<file path="config.mk">
export PLATFORM = asap7
export DESIGN_NAME = scan_ctrl_flat
export DESIGN_NICKNAME = d
export VERILOG_FILES = /design/src/rtl/scan_ctrl_pkg.sv /design/src/rtl/scan_ctrl_if.sv /design/src/rtl/scan_ctrl_prescaler.sv /design/src/rtl/scan_ctrl.sv /design/src/flat_wrapper.sv
export SDC_FILE = /design/constraint.sdc
export NUM_CORES = 1
export LEC_CHECK = 0
export ABC_AREA = 1
export BUFFER_PORTS_ARGS = -buffer_cell BUFx3_ASAP7_75t_R
export CAP_MARGIN = 0
export CORE_MARGIN = 1
export CORE_UTILIZATION = 25
export CORNER = BC
export DETAILED_ROUTE_END_ITERATION = 12
export GPL_ROUTABILITY_DRIVEN = 0
export MAX_ROUTING_LAYER = M5
export PLACE_DENSITY_LB_ADDON = 0.3
export REMOVE_ABC_BUFFERS = 1
export SLEW_MARGIN = 20
export SYNTH_ARGS = -nofsm -noshare
export SYNTH_HDL_FRONTEND = slang
export SYNTH_HIERARCHICAL = 1
export SYNTH_MINIMUM_KEEP_SIZE = 0
export SYNTH_SLANG_ARGS = --single-unit
</file>
<file path="constraint.sdc">
# times in ps, capacitances in fF
create_clock -name clk -period 290 [get_ports clk]
set_input_delay 14.5 -clock clk [delete_from_list [all_inputs] [get_ports clk]]
set_output_delay 14.5 -clock clk [all_outputs]
set_load 3 [all_outputs]
</file>
<file path="src/rtl/scan_ctrl_pkg.sv">
// Shared widths, output-register bundle and helpers for the display scan controller.
// The downstream 3-to-8 decoder is sized from the same SEL_W.
package scan_pkg;

   localparam int SEL_W      = 3;
   localparam int MAX_DIGITS = 8;
   localparam int NIBBLE_W   = 4;
   localparam int BUS_W      = MAX_DIGITS * NIBBLE_W;

   typedef logic [SEL_W-1:0]    sel_t;
   typedef logic [NIBBLE_W-1:0] nibble_t;

   // Everything that leaves the block is registered together in one bundle.
   typedef struct packed {
      sel_t    sel;
      nibble_t digit;
      logic    enable;
      logic    frame_done;
   } scan_out_t;

   function automatic nibble_t nibble_at(input logic [BUS_W-1:0] bus, input sel_t idx);
      return bus[idx*NIBBLE_W +: NIBBLE_W];
   endfunction

endpackage

</file>
<file path="src/rtl/scan_ctrl_if.sv">
// Bundle of the scan controller's control inputs and decoder-facing outputs.
// master drives the controls (system side), slave is the scan controller itself.
interface scan_ctrl_if;
   import scan_pkg::*;

   logic                  run;
   logic                  step;
   logic [MAX_DIGITS-1:0] blank_mask;
   logic [BUS_W-1:0]      digit_bus;
   sel_t                  Data_in;
   logic                  Enable;
   nibble_t               digit_out;
   logic                  frame_done;

   modport master (
      output run, step, blank_mask, digit_bus,
      input  Data_in, Enable, digit_out, frame_done
   );

   modport slave (
      input  run, step, blank_mask, digit_bus,
      output Data_in, Enable, digit_out, frame_done
   );

endinterface

</file>
<file path="src/rtl/scan_ctrl_prescaler.sv">
// Slot-rate tick generator: free-running divider while run=1, one tick per rising
// edge of step while run=0.
module scan_prescaler #(
   parameter int CLK_DIV = 50000
) (
   input  logic clk,
   input  logic rst_n,
   input  logic run_i,
   input  logic step_i,
   output logic tick_o
);

   localparam int PCNT_W = (CLK_DIV > 1) ? $clog2(CLK_DIV) : 1;
   localparam logic [PCNT_W-1:0] PCNT_LAST = PCNT_W'(CLK_DIV - 1);

   logic [PCNT_W-1:0] pcnt_q;
   logic [PCNT_W-1:0] pcnt_d;
   logic              step_d_q;
   logic              step_rise;

   always_comb begin
      step_rise = step_i & ~step_d_q;
      tick_o    = 1'b0;
      pcnt_d    = '0;
      if (run_i) begin
         tick_o = (pcnt_q == PCNT_LAST);
         pcnt_d = tick_o ? '0 : pcnt_q + PCNT_W'(1);
      end else begin
         // Holding: divider parked at 0 so a later run restarts a full slot.
         tick_o = step_rise;
      end
   end

   always_ff @(posedge clk or negedge rst_n) begin
      if (!rst_n) begin
         pcnt_q   <= '0;
         step_d_q <= 1'b0;
      end else begin
         pcnt_q   <= pcnt_d;
         step_d_q <= step_i;
      end
   end

endmodule

</file>
<file path="src/rtl/scan_ctrl.sv">
// Multiplexed-display scan controller: advances the digit select, applies blanking
// and post-switch dead time, and presents the matching nibble to the decoder.
module scan_ctrl
   import scan_pkg::*;
#(
   parameter int CLK_DIV    = 50000,
   parameter int NUM_DIGITS = 8,
   parameter int DEAD_CYC   = 2
) (
   input  logic        clk,
   input  logic        rst_n,
   scan_ctrl_if.slave  scan
);

   generate
      if (CLK_DIV < 2 || NUM_DIGITS < 1 || NUM_DIGITS > MAX_DIGITS ||
          DEAD_CYC < 0 || DEAD_CYC > CLK_DIV - 1) begin : g_bad_params
         $fatal(1, "scan_ctrl: parameter out of range");
      end
   endgenerate

   localparam int   DCNT_W   = (DEAD_CYC > 0) ? $clog2(DEAD_CYC + 1) : 1;
   localparam sel_t SEL_LAST = sel_t'(NUM_DIGITS - 1);

   logic              tick;
   sel_t              sel_nxt;
   logic [DCNT_W-1:0] dcnt_q;
   logic [DCNT_W-1:0] dcnt_d;
   scan_out_t         out_q;
   scan_out_t         out_d;

   scan_prescaler #(
      .CLK_DIV (CLK_DIV)
   ) u_prescaler (
      .clk    (clk),
      .rst_n  (rst_n),
      .run_i  (scan.run),
      .step_i (scan.step),
      .tick_o (tick)
   );

   // The registered select doubles as the current scan position.
   always_comb begin
      sel_nxt = out_q.sel;
      if (tick) begin
         sel_nxt = (out_q.sel == SEL_LAST) ? '0 : out_q.sel + sel_t'(1);
      end

      if (sel_nxt != out_q.sel) begin
         dcnt_d = DCNT_W'(DEAD_CYC);
      end else if (dcnt_q != '0) begin
         dcnt_d = dcnt_q - DCNT_W'(1);
      end else begin
         dcnt_d = '0;
      end

      // A single-digit scan never changes select, so it never enters dead time.
      out_d.sel        = sel_nxt;
      out_d.digit      = nibble_at(scan.digit_bus, sel_nxt);
      out_d.enable     = ~scan.blank_mask[sel_nxt] & (dcnt_d == '0);
      out_d.frame_done = tick & (sel_nxt == '0);
   end

   always_ff @(posedge clk or negedge rst_n) begin
      if (!rst_n) begin
         dcnt_q <= '0;
         out_q  <= '0;
      end else begin
         dcnt_q <= dcnt_d;
         out_q  <= out_d;
      end
   end

   assign scan.Data_in    = out_q.sel;
   assign scan.digit_out  = out_q.digit;
   assign scan.Enable     = out_q.enable;
   assign scan.frame_done = out_q.frame_done;

endmodule

</file>
<file path="src/flat_wrapper.sv">
// flat-port wrapper written by rule: the top's interface ports become plain ports
module scan_ctrl_flat import scan_pkg::*;
#(
   parameter int CLK_DIV    = 50000,
   parameter int NUM_DIGITS = 8,
   parameter int DEAD_CYC   = 2
)
  (clk, rst_n, scan_run, scan_step, scan_blank_mask, scan_digit_bus, scan_Data_in, scan_Enable, scan_digit_out, scan_frame_done);
  scan_ctrl_if scan_i ();
  input  logic clk;
  input  logic rst_n;
  input wire logic [$bits(scan_i.run)-1:0] scan_run;
  input wire logic [$bits(scan_i.step)-1:0] scan_step;
  input wire logic [$bits(scan_i.blank_mask)-1:0] scan_blank_mask;
  input wire logic [$bits(scan_i.digit_bus)-1:0] scan_digit_bus;
  output wire logic [$bits(scan_i.Data_in)-1:0] scan_Data_in;
  output wire logic [$bits(scan_i.Enable)-1:0] scan_Enable;
  output wire logic [$bits(scan_i.digit_out)-1:0] scan_digit_out;
  output wire logic [$bits(scan_i.frame_done)-1:0] scan_frame_done;
  assign scan_i.run = scan_run;
  assign scan_i.step = scan_step;
  assign scan_i.blank_mask = scan_blank_mask;
  assign scan_i.digit_bus = scan_digit_bus;
  assign scan_Data_in = scan_i.Data_in;
  assign scan_Enable = scan_i.Enable;
  assign scan_digit_out = scan_i.digit_out;
  assign scan_frame_done = scan_i.frame_done;
  scan_ctrl #(.CLK_DIV(CLK_DIV), .NUM_DIGITS(NUM_DIGITS), .DEAD_CYC(DEAD_CYC)) u_core (.clk(clk), .rst_n(rst_n), .scan(scan_i));
endmodule
</file>
==> impl_results.md <==
- Detailed-route vias per instance: 5.18
- Setup repair after global routing missed its margin: false
- Total iterations of the first detailed-routing run: 4
- Tightest slew margin relative to the limit: 0.711
- Number of synthesized register bits: 28
- Dpl hpwl: 488 µm
- Number of buffers added by the clock tree synthesis step: 3
- Number of rows in the core area: 41
- Die area: 176 µm²
- Classification of the worst setup path: flip-flop to flip-flop
- Multi-input gate area in the final layout: 17.8 µm²
- Fmax achieved: 3580 MHz
- Dominant cell by count in the synthesized netlist: NAND2x1_ASAP7_75t_R
- Count of unique library cells instantiated by Yosys: 28
- Final standard cell count with taps included and fillers excluded: 433
- Number of antenna diodes: 0
- Register area: 10.6 µm²
- Share of the synthesized area in the top cell type: 0.335
- Register area share after synthesis: 0.335
- Vias in the first global route: 2306
- Yosys warnings: 34
- Clock tree from TritonCTS: built
- Dominant register cell in the synthesized netlist: DFFASRHQNx1_ASAP7_75t_R
- Leakage: 0.0199 µW
- Overflow left after global routing: 0
- Setup bufs post-CTS: 0
- Outcome: completed
- Leading cell types by count after synthesis: NAND2x1_ASAP7_75t_R, NOR2x1_ASAP7_75t_R, INVx1_ASAP7_75t_R, DFFASRHQNx1_ASAP7_75t_R, AOI21x1_ASAP7_75t_R
- Die Span X: 13.3 µm
- Endpoint type of the worst setup path: flip-flop
- Final Net Count: 396
- Average wire per standard cell: 1.41 µm
- Clk_skew: 3.70 ps
- Arrival time of data at the critical path endpoint: 312 ps
- Areal power density over the cells: 17100 nW/µm²
- Leading area contributor after synthesis: DFFASRHQNx1_ASAP7_75t_R
- Fraction of final layout cells with drive strength greater than 1: 0.285
- Final min period: 279 ps
- Endpoints failing setup: 0
- Slew Limit Fails: 0
- Post-synthesis instance area: 31.7 µm²
- Number of DRC markers after the initial detailed-route iteration: 21
- Die H: 13.3 µm
- Maxcap violations: 0
- Layout area overhead: 28.6%
- Fraction of the core area covered by cells at the end of the flow: 0.328
- H-tree depth: 1
- Largest net degree at the start of global routing: 29
- Final worst-path cycle share: 0.962
- Clock sink count: 28
- Clock latency at the later pin of the worst-skew pair: 43 ps
- Aggregate global-route resource usage: 0.0585
- Least-Margin Pin Slew: 92.4 ps
- Count of unresolved DRC violations after routing: 0
- Post-Syn Instances: 255
- Final count of hold timing violations: 0
- Clock tree root driver cell: BUFx4_ASAP7_75t_R
- Wire length of the first global-routing pass: 1030 µm
- Required @ worst endpoint: 323 ps
- Synthesized area divided by synthesized cell count: 0.124 µm²
- Final total power: 697 µW
- VDD IR max: 0.00489 V
- Largest cells by area after synthesis: DFFASRHQNx1_ASAP7_75t_R, NAND2x1_ASAP7_75t_R, NOR2x1_ASAP7_75t_R
- Total via count in the routed design: 2241
- Starting density of the core: 0.255
- Largest buffer count on any clock path: 2
- Largest fanout on the critical path: 20
- FILL cells: 611
- Class of the tightest hold or removal check: input pin to flip-flop
- Critical Path Source Type: flip-flop
- Share of flip-flops with an asynchronous set or reset after synthesis: 1.00
- Post-DRT Antenna Nets: 0
- Placed insts: 409
- IO buf count: 52
- Clock-pin slew of the registers on the worst-case setup and hold paths: 23 ps
- Total routed wirelength: 612 µm
- Number of placed I/O pins: 53
- Core Region: 124 µm²
==> power by group <==
group | total (µW) | internal (µW) | switching, µW
clock network | 75.0 | 27.1 | 47.9
logic | 458 | 187 | 271
registers | 165 | 142 | 22.8
==> layer usage <==
metal	track usage	part of all wire	vias to the layer above	wire, µm
M7	-	0	-	0
M6	-	0	0	0
M5	0.00723	0.020	0	12
M4	0.0261	0.098	18	60
M3	0.0874	0.45	82	277
M2	0.0990	0.43	1200	261
M1	-	-	941	-
==> final cells by class <==
type	instances	share of cell area
Multi-Input combinational cell	174	0.437
Tap cell	82	0.0586
Tie cell	28	0.0300
Clock buffer	3	0.00751
Timing Repair Buffer	74	0.153
Sequential cell	28	0.260
Clock inverter	1	0.00179
Inverter	43	0.0515
==> placed cells by master, fill, tap and decap left out <==
cell / synthesis / final
OA21x2_ASAP7_75t_R: 1 / 1
NOR3x2_ASAP7_75t_R: 1 / 1
INVx5_ASAP7_75t_R: 2 / 2
AND2x4_ASAP7_75t_R: 1 / 1
INVx3_ASAP7_75t_R: 1 / 2
BUFx3_ASAP7_75t_R: 3 / 53
BUFx4_ASAP7_75t_R: 0 / 3
NOR2x1_ASAP7_75t_R: 42 / 42
OAI21x1_ASAP7_75t_R: 10 / 10
DFFASRHQNx1_ASAP7_75t_R: 28 / 28
NOR3x1_ASAP7_75t_R: 1 / 1
BUFx2_ASAP7_75t_R: 0 / 20
AND2x2_ASAP7_75t_R: 2 / 2
NAND2x1_ASAP7_75t_R: 55 / 55
INVx4_ASAP7_75t_R: 1 / 1
INVx2_ASAP7_75t_R: 2 / 2
NOR2x2_ASAP7_75t_R: 3 / 3
BUFx6f_ASAP7_75t_R: 3 / 1
AND3x1_ASAP7_75t_R: 5 / 5
AOI21x1_ASAP7_75t_R: 23 / 23
INVx1_ASAP7_75t_R: 37 / 37
NAND2x2_ASAP7_75t_R: 3 / 3
NAND3x1_ASAP7_75t_R: 5 / 5
AO21x1_ASAP7_75t_R: 13 / 13
XNOR2x2_ASAP7_75t_R: 1 / 1
TIEHIx1_ASAP7_75t_R: 2 / 28
AOI22x1_ASAP7_75t_R: 4 / 4
XOR2x2_ASAP7_75t_R: 4 / 4
==> state kept, by name (all words and copies together) (netlist names) <==
name                         cells
u_core/scan.Data_in              3
u_core/u_prescaler/step_d_q      1
u_core/u_prescaler/pcnt_q       16
u_core/scan.frame_done           1
u_core/dcnt_q                    2
u_core/scan.digit_out            4
u_core/scan.Enable               1
==> path summary, 6_finish.rpt <==
| check | start | to | slack, ps | depth (start not counted) |
|---|---|---|---|---|
| max | u_core/u_prescaler/pcnt_q[0] | u_core/scan.digit_out[0] | 11 | 13 |
| min | scan_blank_mask[2] | u_core/scan.Enable | 0.9 | 6 |
| max reg2reg | u_core/u_prescaler/pcnt_q[0] | u_core/scan.digit_out[0] | 11 | 13 |
| min reg2reg | u_core/dcnt_q[0] | u_core/dcnt_q[1] | 36 | 1 |
| min in group asynchronous | rst_n | u_core/u_prescaler/pcnt_q[5] | 6 | 3 |
| max in group asynchronous | rst_n | u_core/dcnt_q[0] | 265 | 3 |
==> stage by stage <==
| step | hold slack (ps) | worst slack [ps] | instance area [µm²] | setup TNS [ps] |
|---|---|---|---|---|
| 2_1_floorplan | -2.40 | -3.52 | 31.8 | -13.8 |
| 3_5_place_dp | 16.9 | 29.7 | 39.0 | 0 |
| 4_1_cts | 0.179 | 14.2 | 40.8 | 0 |
| 3_3_place_gp | 17.0 | 32.4 | 39.0 | 0 |
| 6_report | 0.932 | 11.0 | 40.8 | 0 |
| 5_1_grt | 2.06 | 0.344 | 40.8 | 0 |
==> kinds of logic after synthesis <==
group,synth area share
flip-flops,0.335
other,0.00276
XOR/XNOR,0.0253
AND/OR/NAND/NOR,0.358
AO/OA/AOI/OAI,0.179
buffers and inverters,0.100
==> what timing repair did <==
item / CTS / global route
hold buffers: 20 / 0
hold endpoints to repair: 37 / 0
resized for setup: 0 / 0
==> worst max-delay path, stage by stage, from the launching register on <==
cell	delay, ps
DFFASRHQNx1_ASAP7_75t_R	57
NOR2x2_ASAP7_75t_R	18
NAND2x2_ASAP7_75t_R	23
INVx3_ASAP7_75t_R	6
NAND2x1_ASAP7_75t_R	8
OAI21x1_ASAP7_75t_R	10
AND2x4_ASAP7_75t_R	21
XOR2x2_ASAP7_75t_R	32
BUFx6f_ASAP7_75t_R	23
NAND2x1_ASAP7_75t_R	9
AO21x1_ASAP7_75t_R	15
BUFx2_ASAP7_75t_R	14
AOI22x1_ASAP7_75t_R	9
BUFx2_ASAP7_75t_R	14
Note: power is estimated with default switching activity, not from simulation.
